## src/rtl/disp_pkg.sv

```systemverilog
// rtl/disp_pkg.sv - shared 7-segment constants for multiplexed display blocks
// Patterns are active low, bit order {g,f,e,d,c,b,a}.
package disp_pkg;

    localparam logic [6:0] SEG_0     = 7'b1000000;
    localparam logic [6:0] SEG_1     = 7'b1111001;
    localparam logic [6:0] SEG_2     = 7'b0100100;
    localparam logic [6:0] SEG_3     = 7'b0110000;
    localparam logic [6:0] SEG_4     = 7'b0011001;
    localparam logic [6:0] SEG_5     = 7'b0010010;
    localparam logic [6:0] SEG_6     = 7'b0000010;
    localparam logic [6:0] SEG_7     = 7'b1111000;
    localparam logic [6:0] SEG_8     = 7'b0000000;
    localparam logic [6:0] SEG_9     = 7'b0010000;
    localparam logic [6:0] SEG_DASH  = 7'b0111111;
    localparam logic [6:0] SEG_BLANK = 7'b1111111;

    localparam logic [3:0] AN_OFF    = 4'b1111;

endpackage

```

## src/rtl/bcd_to_7seg.sv

```systemverilog
// rtl/bcd_to_7seg.sv - 4-bit code plus blank flag to active-low 7-segment pattern
// Non-BCD codes (10..15) render as a dash; blank overrides everything.
module bcd_to_7seg
    import disp_pkg::*;
(
    input  logic [3:0] code_i,
    input  logic       blank_i,
    output logic [6:0] seg_o
);

    always_comb begin
        seg_o = SEG_DASH;
        if (blank_i) begin
            seg_o = SEG_BLANK;
        end else begin
            case (code_i)
                4'd0:    seg_o = SEG_0;
                4'd1:    seg_o = SEG_1;
                4'd2:    seg_o = SEG_2;
                4'd3:    seg_o = SEG_3;
                4'd4:    seg_o = SEG_4;
                4'd5:    seg_o = SEG_5;
                4'd6:    seg_o = SEG_6;
                4'd7:    seg_o = SEG_7;
                4'd8:    seg_o = SEG_8;
                4'd9:    seg_o = SEG_9;
                default: seg_o = SEG_DASH;
            endcase
        end
    end

endmodule

```

## src/rtl/bcd_display_scan.sv

```systemverilog
// rtl/bcd_display_scan.sv - 4-digit multiplexed common-anode 7-segment scanner
// Digits are snapshotted once per frame so a displayed frame never tears.
module bcd_display_scan
    import disp_pkg::*;
#(
    parameter int REFRESH_DIV = 50000,
    parameter bit BLANK_LZ    = 1'b1
) (
    input  logic       clk,
    input  logic       rst,
    input  logic [3:0] Qdata3,
    input  logic [3:0] Qdata2,
    input  logic [3:0] Qdata1,
    input  logic [3:0] Qdata0,
    output logic [3:0] an_n,
    output logic [6:0] seg_n,
    output logic       frame_start
);

    localparam int                DIV_W    = $clog2(REFRESH_DIV);
    localparam logic [DIV_W-1:0]  DIV_LAST = DIV_W'(REFRESH_DIV - 1);

    logic [DIV_W-1:0] div_cnt_q, div_cnt_d;
    logic [1:0]       idx_q, idx_d;
    logic [3:0][3:0]  snap_q, snap_d;
    logic [3:0]       an_n_q, an_n_d;
    logic [6:0]       seg_n_q, seg_n_d;
    logic             frame_start_q, frame_start_d;

    logic             tick;
    logic [3:0]       lz_blank;
    logic [3:0]       cur_code;
    logic             cur_blank;
    logic [6:0]       cur_seg;

    // A digit is a leading zero only if it and every more significant digit are 0.
    always_comb begin
        lz_blank    = 4'b0000;
        if (BLANK_LZ) begin
            lz_blank[3] = (snap_q[3] == 4'h0);
            lz_blank[2] = lz_blank[3] && (snap_q[2] == 4'h0);
            lz_blank[1] = lz_blank[2] && (snap_q[1] == 4'h0);
        end
    end

    assign cur_code  = snap_q[idx_q];
    assign cur_blank = lz_blank[idx_q];

    bcd_to_7seg u_dec (
        .code_i  (cur_code),
        .blank_i (cur_blank),
        .seg_o   (cur_seg)
    );

    always_comb begin
        tick          = (div_cnt_q == DIV_LAST);
        div_cnt_d     = tick ? '0 : div_cnt_q + 1'b1;
        idx_d         = tick ? idx_q + 2'd1 : idx_q;
        snap_d        = snap_q;
        frame_start_d = 1'b0;
        if (tick && (idx_q == 2'd3)) begin
            snap_d        = {Qdata3, Qdata2, Qdata1, Qdata0};
            frame_start_d = 1'b1;
        end
        an_n_d        = ~(4'b0001 << idx_q);
        seg_n_d       = cur_seg;
    end

    always_ff @(posedge clk) begin
        if (rst) begin
            div_cnt_q     <= '0;
            idx_q         <= 2'd0;
            snap_q        <= '0;
            an_n_q        <= AN_OFF;
            seg_n_q       <= SEG_BLANK;
            frame_start_q <= 1'b0;
        end else begin
            div_cnt_q     <= div_cnt_d;
            idx_q         <= idx_d;
            snap_q        <= snap_d;
            an_n_q        <= an_n_d;
            seg_n_q       <= seg_n_d;
            frame_start_q <= frame_start_d;
        end
    end

    assign an_n        = an_n_q;
    assign seg_n       = seg_n_q;
    assign frame_start = frame_start_q;

endmodule

```

## config.mk

```make
export PLATFORM = ihp-sg13g2
export DESIGN_NAME = bcd_display_scan
export DESIGN_NICKNAME = d
export VERILOG_FILES = /design/src/rtl/disp_pkg.sv /design/src/rtl/bcd_to_7seg.sv /design/src/rtl/bcd_display_scan.sv
export SDC_FILE = /design/constraint.sdc
export NUM_CORES = 1
export LEC_CHECK = 0
export BUFFER_PORTS_ARGS = -buffer_cell sg13g2_buf_4
export CORE_ASPECT_RATIO = 0.9
export CORE_UTILIZATION = 53
export CTS_CLUSTER_SIZE = 6
export DETAILED_ROUTE_END_ITERATION = 7
export PLACE_DENSITY = 0.85
export SLEW_MARGIN = 20
export SYNTH_ARGS = -nofsm -noshare
export SYNTH_HDL_FRONTEND = slang
export SYNTH_SLANG_ARGS = --single-unit
export TNS_END_PERCENT = 5
```

## constraint.sdc

```tcl
create_clock -name clk -period 2 [get_ports clk]
set_clock_uncertainty 0.05 [all_clocks]
set_input_delay 0.1 -clock clk [delete_from_list [all_inputs] [get_ports clk]]
set_output_delay 0.1 -clock clk [all_outputs]
set_load 0.01 [all_outputs]
```

* Word level (Yosys, flattened, before mapping)
Memory sizes are Yosys's and may differ from the RTL's. A register that Yosys moved wholly into a read port is not among the register bits. Cells that the tools add are included.
Cells by class: add/subtract/negate cells 2, multiply operators 0, div/mod/pow operators 0, $lt $le $gt $ge 1, equal/unequal tests 2, shift operators 1, muxes and demuxes 5, bitwise operators 1, reduce and logical (&&, ||, !) cells 8
Operators with widths (number):
- 16-bit by 1-bit adder with 16-bit output, second input constant | 1
- 16-bit == test, second input constant | 1
- 4-bit zero test | 3
- 4-bit binary-select mux with 2-bit select | 1
- 4-bit 2-to-1 mux | 1
- 4-bit NOT | 1
- 2-bit OR reduction | 2
- 1-bit by 2-bit left shift with 4-bit output, first input constant | 1
- 1-bit logical AND | 3
- 2-bit by 3-bit < comparator with 1-bit output, second input constant | 1
- 2-bit by 1-bit adder with 2-bit output, second input constant | 1
- 1-bit binary-select mux with 2-bit select | 1
- 2-bit == test, second input constant | 1
- 1-bit 2-to-1 mux | 2
Word-level totals: register bits after elaboration 39, latch bits 0, memory bits (writable) 0, bits in read-only memories 112, bits of input ports 18, output and inout port bits 12, logic and storage cells 29, memories 1
Memory list:
- (name not given) | depth 16, width 7, rd ports 1, clocked after Yosys merged registers in 1, wr ports 0, line bcd_to_7seg.sv:16 | case (code_i)

* Longest topological paths before layout
Gate-level depths: netlist (run 1).
word-level depth 6, gate-level depth with buffers 8, mapped depth without buffers 5

* Cells and area by module
A second synthesis (run 1) with hierarchy kept.
Unflattened totals: cells, all modules 241, area, all modules 4323.2 µm²
Modules (own cells, without submodules):
- bcd_display_scan | times used 1, cells each 206, area an instance 3913.1 µm², seq. area each 2253.5 µm²
- bcd_to_7seg | times used 1, cells each 35, area an instance 410.1 µm², seq. area each 0.0 µm²

* Worst setup path before layout (run 1)
Ideal clock, no wire load.
path type reg2reg, from register div_cnt_q[0], to register div_cnt_q[10], setup time 120 ps, arrival 1096 ps, required time 1830 ps, slack 735 ps, stages on the path, launching flop included 7, buffers on the path 2, clock period less this slack 1265 ps, cells stage by stage dfrbpq_1 nand4_1 buf_4 or4_1 o21ai_1 buf_8 nor2_2
On the way: word-level cells in the longest chain between the ends 2, elaborated cells on any way between the ends 3, those cells by class add/sub: 1; eq/ne: 1; reduce/logical: 1
RTL lines:
- start, declared | line bcd_display_scan.sv:23 | logic [DIV_W-1:0] div_cnt_q, div_cnt_d;
- start signal, assigned | line bcd_display_scan.sv:78 | div_cnt_q <= div_cnt_d;
- branches (longest 2 deep; another with 16-bit by 1-bit adder with 16-bit output)
Several ways; the timed one is not identified. A chain may end at the register's enable or synchronous reset.

* Worst setup path after layout (run 1)
from register div_cnt_q[0], to register snap_q[3] (netlist name)
On the way: word-level cells in the longest chain between the ends 2
RTL lines:
- 16-bit == test | line bcd_display_scan.sv:56 | tick = (div_cnt_q == DIV_LAST);
- 1-bit logical AND | line bcd_display_scan.sv:61 | if (tick && (idx_q == 2'd3)) begin
- end signal, assigned | line bcd_display_scan.sv:80 | snap_q <= snap_d;
- end, declared | line bcd_display_scan.sv:25 | logic [3:0][3:0] snap_q, snap_d;
No other way between the ends.

==> results.json, run 1 <==
{
  "timing.final.crit_period_ns": 1.587,
  "endpoint_kind": "flop",
  "cts_tree": "done",
  "fin_setup_tns_ns": 0,
  "slew_violations": 0,
  "portBuffers": 29,
  "cts_max_level": 3,
  "powerDensity_nw_per_um2": 331.1,
  "postSynthCellCount": 214,
  "drv_cap": 0,
  "drv_fanout": 0,
  "status": "finished, final reports clean",
  "synth_seq_cells": 46,
  "final_nets": 331,
  "root_buffer": "buf_4",
  "syn_to_final_growth_pct": 26.41,
  "die_x_um": 126.5,
  "crit_type": "flop to flop",
  "drive_gt1_frac": 0.1693,
  "setup_viol": 0,
  "antenna_left": 0,
  "antenna_found_initial": 0,
  "ios": 30,
  "grtUsageTotal": 0.05991,
  "rsz0062_at_grt": "false",
  "power_uw": 1671,
  "hpwlAfterDp_um": 4538,
  "finalHoldViolations": 0,
  "grt_overflow_total": 0,
  "rows": 21,
  "crit_path_top_delay_cell": "nand4_1",
  "p_leak_uw": 0.1663,
  "stdcell_count": 313,
  "die_area_um2": 14840,
  "grt_pass1_wl_um": 9856,
  "yosysSeqAreaShare": 0.5645,
  "cts_resized": 0,
  "worst_pin_slew_ns": 0.4418,
  "post-route-period-util": 0.7937,
  "arrival_ns": 1.65,
  "wl_per_cell_um": 19.36,
  "synth_top_area_frac": 0.5645,
  "place.gp.congestion": 0.4795,
  "start_util": 0.5514,
  "cts_buffers": 9,
  "finalCoreUtilization": 0.6970,
  "synth.distinct_cells": 29,
  "hold_path_class": "input pin to flop",
  "path_cells": "nand4_1 -> nor4_2 -> nand4_1 -> buf_1 -> nor2_1 -> nor2_1",
  "synth_most_common_cell": "dfrbpq_1",
  "ys_warn_count": 1,
  "tap_cells": 0,
  "synth_top_area_cell": "dfrbpq_1",
  "whs_ns": 0.003629,
  "path_clk_slew_ns": 0.04,
  "start_kind": "flop",
  "vdd_drop_max_mv": 4.517,
  "clock_latency_ns": 0.23,
  "synth_area_um2": 3992,
  "core-area_um2": 7239,
  "synth_flop_cell": "dfrbpq_1",
  "num_vias": 1635,
  "path_max_fanout": 8,
  "slew_headroom": 0.8238,
  "cpPeakStageDelay_ns": 0.42,
  "drt_iter0_markers": 69,
  "dr_wl_metal3_um": 2555,
  "cts_num_sinks": 46,
  "wl_um": 6060,
  "grt_pass1_vias": 1676,
  "die_y_um": 117.3,
  "wl_metal2_um": 3436,
  "synth.area.top_cells": "dfrbpq_1, nor2_1, a21oi_1",
  "required_ns": 2.06,
  "avgSynthCellArea_um2": 18.65,
  "fmax_mhz": 630.0,
  "fill_cells": 344,
  "seq_area_um2": 2253,
  "synth_common_cells": "dfrbpq_1, nor2_1, a21oi_1",
  "post-route-drc-count": 0,
  "grt_max_degree": 9,
  "placed_cells": 292,
  "viasPerCell": 5.224,
  "multi_input_area_um2": 1615,
  "dr.pass1.iters": 4,
  "wl_metal4_um": 68,
  "antenna_cells": 0,
  "clk_path_buf_depth": 2
}
-- timing repair --
action	CTS	global route
endpoints found under the hold margin	12	0
hold buffers	10	0
setup buffers	0	0
-- power breakdown --
group,switching [uW],internal [uW]
sequential,4.67,1240
combinational,30.0,38.2
clock,192,168
-- cell families after synthesis --
group / after synthesis / share of synthesized area
AO/OA/AOI/OAI: 27 / 0.06136
XOR/XNOR: 18 / 0.06545
buffers and inverters: 13 / 0.02909
flip-flops: 46 / 0.5645
multiplexers: 7 / 0.05182
other: 1 / 0.001818
AND/OR/NAND/NOR: 102 / 0.2259
-- critical path, delay by kind of cell (launching register included) --
| kind | cells | cell delay [ns] |
|---|---|---|
| simple gates | 5 | 0.96 |
| buf+inv | 1 | 0.23 |
| flops | 1 | 0.24 |
-- through the flow --
step	instance area [um^2]	setup slack, ns
2_1_floorplan	4318	0.7349
3_3_place_gp	4741	0.4796
3_5_place_dp	4741	0.4019
4_1_cts	5046	0.3831
5_1_grt	5046	0.2384
6_report	5046	0.4126
-- flip-flops by register name, summed over array words and instances, names as in the netlist --
| name | count |
|---|---|
| snap_q | 16 |
| div_cnt_q | 16 |
| frame_start | 1 |
| an_n | 4 |
| seg_n | 7 |
| idx_q | 2 |
-- worst paths after layout --
check | cells after the start | startpoint | endpoint | slack [ns]
hold / removal | 3 | Qdata1[0] | snap_q[4] | 0.004
setup reg to reg | 6 | div_cnt_q[0] | snap_q[3] | 0.41
setup / recovery | 6 | div_cnt_q[0] | snap_q[3] | 0.41
hold reg to reg | 1 | div_cnt_q[0] | div_cnt_q[0] | 0.27
-- layout make-up --
| type | count | area share |
|---|---|---|
| multi-input combinational | 154 | 0.3200 |
| inverter | 5 | 0.005753 |
| timing repair buffer | 51 | 0.1334 |
| clock inverter | 2 | 0.002157 |
| tie | 46 | 0.06616 |
| sequential | 46 | 0.4466 |
| clock buffer | 9 | 0.02589 |
-- metal layers --
| layer | track usage | share of wire | up-vias |
|---|---|---|---|
| Metal3 | 0.08968 | 0.42 | 19 |
| Metal4 | 0 | 0.011 | 0 |
| Metal2 | 0.1577 | 0.57 | 705 |
| Metal5 | 0 | 0 | - |
| Metal1 | - | - | 911 |
-- placed cells by master (no fill, tap or decap) --
master	synthesis	layout
or4_1	1	1
nand4_1	7	7
dlygate4sd3_1	0	10
xnor2_1	8	8
o21ai_1	8	8
inv_2	1	1
nor2_2	10	10
nor4_1	2	2
nand3b_1	1	1
nor3_1	2	2
mux4_1	4	4
buf_1	3	11
nand2_1	11	11
buf_2	3	1
nor3_2	2	2
nand2b_1	4	4
buf_4	1	38
nor2b_1	3	3
nor2_1	44	44
tiehi	1	46
xor2_1	10	10
mux2_1	3	3
a21oi_1	19	19
and2_1	8	8
nand3_1	5	5
inv_1	4	6
and4_1	1	1
dfrbpq_1	46	46
nor4_2	1	1
Power figures use the tool's default switching activity.
==> run 2, diff against run 1 <==
- clock period: 2 -> 1.5 ns (I/O delays scaled with it)
==> run 2 against run 1 <==
Sequential power up 34%. Critical endpoint is now snap_q[2]. Critical path depth up 1. Die area unchanged. Cell count up 1.9%. Critical path type unchanged. First-iteration DRC count down 16%. Routed wire length up 2.6%. Largest power group unchanged. Largest cell class unchanged.
==> results.json, run 2 (same netlist as run 1, synthesis figures left out) <==
{
  "status": "finished, final reports clean",
  "fin_setup_tns_ns": 0,
  "min_path_cells": 3,
  "fmax_mhz": 719.1,
  "antenna_left": 0,
  "tap_cells": 0,
  "viasPerCell": 5.232,
  "cts_num_sinks": 46,
  "min_from": "Qdata3[1]",
  "r2r_slack_ns": 0.11,
  "r2r-start": "div_cnt_q[0]",
  "grt_pass1_vias": 1725,
  "post-route-drc-count": 0,
  "core-area_um2": 7239,
  "rsz0062_at_grt": "false",
  "die_area_um2": 14840,
  "wl_per_cell_um": 19.49,
  "cts_buffers": 9,
  "drv_cap": 0,
  "timing.final.crit_period_ns": 1.391,
  "die_x_um": 126.5,
  "cts_setup_buffers": 0,
  "drt_iter0_markers": 58,
  "grt_max_degree": 9,
  "required_ns": 1.57,
  "grt_pass1_wl_um": 10220,
  "finalHoldViolations": 0,
  "hpwlAfterDp_um": 4627,
  "cts_tree": "done",
  "wl_um": 6218,
  "antenna_cells": 0,
  "path_max_fanout": 8,
  "drive_gt1_frac": 0.1755,
  "num_vias": 1669,
  "slew_violations": 0,
  "hold_end": "snap_q[13]",
  "p_leak_uw": 0.1621,
  "grt_overflow_total": 0,
  "rows": 21,
  "start_util": 0.5514,
  "crit_type": "flop to flop",
  "path_clk_slew_ns": 0.05,
  "slew_headroom": 0.8897,
  "setup_viol": 0,
  "root_buffer": "buf_4",
  "antenna_found_initial": 0,
  "reg2reg_to": "snap_q[2]",
  "cts_max_level": 3,
  "clock_latency_ns": 0.23,
  "grtUsageTotal": 0.06163,
  "hold_path_class": "input pin to flop",
  "whs_ns": 0.05343,
  "final_cell_mix": "dfrbpq_1, tiehi, nor2_1",
  "endpoint_kind": "flop",
  "powerDensity_nw_per_um2": 435.5,
  "die_y_um": 117.3,
  "dr.pass1.iters": 4,
  "drv_fanout": 0,
  "syn_to_final_growth_pct": 28.55,
  "post-route-period-util": 0.9271,
  "ios": 30,
  "worst_pin_slew_ns": 0.2766,
  "place.gp.congestion": 0.4819,
  "clk_path_buf_depth": 2,
  "arrival_ns": 1.46,
  "rr_worst_depth": 7,
  "start_kind": "flop",
  "portBuffers": 29,
  "final_nets": 337,
  "vdd_drop_max_mv": 4.541
}
-- run 2: changes by cell type in the layout (fill, tap and decap cells not counted) --
cell / change
buf_1: -1
buf_2: +3
dlygate4sd3_1: +4
-- run 2: layout make-up --
class	count	area, um^2
clock inverter	2	10.89
multi-input combinational	154	1615
sequential	46	2253
fill	334	2108
inverter	5	29.03
clock buffer	9	130.6
tie	46	333.8
timing repair buffer	57	758.4
-- run 2: power by group --
group          switching (uW)  internal (uW)
registers                6.63           1650
logic                    42.0           56.1
clock network             256            224
total                     305           1930
-- run 2: worst max-delay path, stage by stage (launching register included) --
cell and delay, ns:
dfrbpq_1 0.23, nand4_1 0.19, nor4_2 0.18, nand4_1 0.15, buf_2 0.16, buf_1 0.14
nor2_1 0.11, nor2_1 0.07
-- run 2: per-stage QoR --
step | util | cell area [um^2] | worst slack, ns | total power, uW | std cells
after floorplan | - | 4318 | 0.2349 | 1706 | 259
after global placement | 0.6574 | 4759 | 0.1627 | 1747 | 294
after global routing | 0.7088 | 5131 | 0.01620 | 2301 | 319
final | 0.7088 | 5131 | 0.1093 | 2235 | 319
after CTS | 0.7085 | 5129 | 0.1043 | 2247 | 319
after detailed placement | 0.6574 | 4759 | 0.1197 | 1749 | 294
-- run 2: how the worst max path moves through the flow --
stage | start | to | slack, ns | depth (start not counted)
final | div_cnt_q[0] | snap_q[2] | 0.11 | 7
after global routing | div_cnt_q[2] | snap_q[2] | 0.02 | 6
after CTS | div_cnt_q[0] | snap_q[8] | 0.10 | 7
after detailed placement | div_cnt_q[0] | snap_q[8] | 0.12 | 7
after global placement | div_cnt_q[0] | snap_q[9] | 0.16 | 7
after floorplan | div_cnt_q[0] | div_cnt_q[10] | 0.23 | 6
-- run 2: what timing repair did --
item | in CTS | in global routing
hold buffers | 14 | 0
endpoints found under the setup margin | 0 | 3
endpoints found under the hold margin | 16 | 0
gates resized for setup | 0 | 1
-- run 2: layer usage --
layer	wire length, um	global-route usage	vias up
Metal1	-	-	921
Metal2	3587	0.1678	724
Metal3	2538	0.08798	24
Metal4	92	0	0
Metal5	0	0	-
==> run 3, diff against run 2 <==
- CELL_PAD_IN_SITES_DETAIL_PLACEMENT: default -> 1
- CELL_PAD_IN_SITES_GLOBAL_PLACEMENT: default -> 2
- CORE_UTILIZATION: 53 -> 39
- PLACE_DENSITY: 0.85 -> 0.89
==> run 3 against run 2 <==
Sequential share of layout area up 0.19 points. Die area up 25%. Setup slack better by 0.030 ns. Register-to-register slack better by 0.03 ns. Power up 0.18%. First-iteration DRC count up 31%. Utilization down 20 points. Critical path type unchanged.
==> results.json, run 3 (same netlist as run 1, synthesis figures left out) <==
{
  "hold_path_class": "input pin to flop",
  "start_kind": "flop",
  "worst_slack_ns": 0.1393,
  "grt_pass1_vias": 1778,
  "whs_ns": 0.003713,
  "p_leak_uw": 0.3009,
  "grt_max_degree": 9,
  "hpwlAfterDp_um": 4973,
  "core-area_um2": 10020,
  "finalHoldViolations": 0,
  "drt_iter0_markers": 76,
  "path_max_fanout": 8,
  "fmax_mhz": 734.9,
  "post-route-period-util": 0.9071,
  "dr.pass1.iters": 4,
  "slew_violations": 0,
  "cts_num_sinks": 46,
  "powerDensity_nw_per_um2": 438.2,
  "cts_tree": "done",
  "antenna_left": 0,
  "ios": 30,
  "final_cell_mix": "dfrbpq_1, tiehi, nor2_1",
  "clk_path_buf_depth": 2,
  "startpoint": "div_cnt_q[0]",
  "path_cells": "nand4_1 -> buf_2 -> nor4_2 -> nand4_1 -> buf_2 -> buf_1 -> nor2_1 -> nor2_1",
  "status": "finished, final reports clean",
  "die_y_um": 131.0,
  "vdd_drop_max_mv": 3.200,
  "required_ns": 1.56,
  "portBuffers": 29,
  "reg2reg_to": "snap_q[1]",
  "place.gp.congestion": 0.4739,
  "antenna_cells": 0,
  "die_area_um2": 18550,
  "drv_cap": 0,
  "r2r-start": "div_cnt_q[0]",
  "grtUsageTotal": 0.05142,
  "post-route-drc-count": 0,
  "drv_fanout": 0,
  "cpPeakStageDelay_ns": 0.24,
  "viasPerCell": 5.053,
  "final_nets": 337,
  "die_x_um": 141.6,
  "slew_headroom": 0.8803,
  "tap_cells": 0,
  "power_uw": 2239,
  "cts_buffers": 9,
  "timing.final.crit_period_ns": 1.361,
  "setup_viol": 0,
  "crit_path_top_delay_cell": "dfrbpq_1",
  "path_clk_slew_ns": 0.05,
  "grt_overflow_total": 0,
  "place_ws_ns": 0.05837,
  "root_buffer": "buf_4",
  "clock_latency_ns": 0.23,
  "num_vias": 1612,
  "endpoint": "snap_q[1]",
  "r2r_slack_ns": 0.14,
  "crit_type": "flop to flop",
  "fin_setup_tns_ns": 0,
  "syn_to_final_growth_pct": 28.00,
  "finalCoreUtilization": 0.5097,
  "start_util": 0.3982,
  "worst_pin_slew_ns": 0.3002,
  "drive_gt1_frac": 0.1693,
  "antenna_found_initial": 0,
  "grt_pass1_wl_um": 10880,
  "cts_max_level": 3,
  "rsz0062_at_grt": "false",
  "endpoint_kind": "flop",
  "rows": 25,
  "rr_worst_depth": 8,
  "wl_um": 6493,
  "wl_per_cell_um": 20.35,
  "arrival_ns": 1.42
}
## run 3: repair_timing
| item | CTS | global route |
|---|---|---|
| endpoints found under the hold margin | 14 | 0 |
| hold buffers | 12 | 0 |
| endpoints found under the setup margin | 0 | 16 |
| setup buffers | 0 | 1 |
| resized for setup | 0 | 1 |
## run 3: area by class of cell
type / instances / area, um^2
clock buffers: 9 / 130.6
clock inverters: 2 / 10.89
fillers: 684 / 4915
inverters: 5 / 29.03
multi-input cells: 154 / 1615
flip-flops and latches: 46 / 2253
tie cells: 46 / 333.8
repair buffers: 57 / 736.6
## run 3: worst max-delay path, delay by kind of cell, from the launching register on
family,cells,cell delay (ns)
buf+inv,3,0.41
flops,1,0.24
simple gates,5,0.55
## run 3: worst min-delay path by stage
stage | depth (start not counted) | end | from
3_3_place_gp | 2 | idx_q[0] | rst
5_1_grt | 3 | snap_q[3] | Qdata0[3]
3_5_place_dp | 2 | idx_q[0] | rst
6_report | 3 | snap_q[3] | Qdata0[3]
4_1_cts | 3 | snap_q[3] | Qdata0[3]
2_1_floorplan | 1 | div_cnt_q[3] | rst
## run 3: metal layers
layer / track usage / wire length (um) / vias to the layer above
Metal5: 0 / 0 / -
Metal1: - / - / 925
Metal2: 0.1299 / 3587 / 681
Metal4: 0 / 35 / 0
Metal3: 0.08083 / 2870 / 6
## run 3: power by group
group	internal (uW)	total (uW)	switching [uW]
Clock	225	490	265
Combinational	53.3	93.8	40.4
Sequential	1650	1650	6.08
Total	1930	2240	312
## run 3: through the flow
step,std cells,area (um^2)
floorplan,259,4318
global placement,295,4761
detailed placement,295,4761
CTS,318,5098
global route,319,5109
finish,319,5109
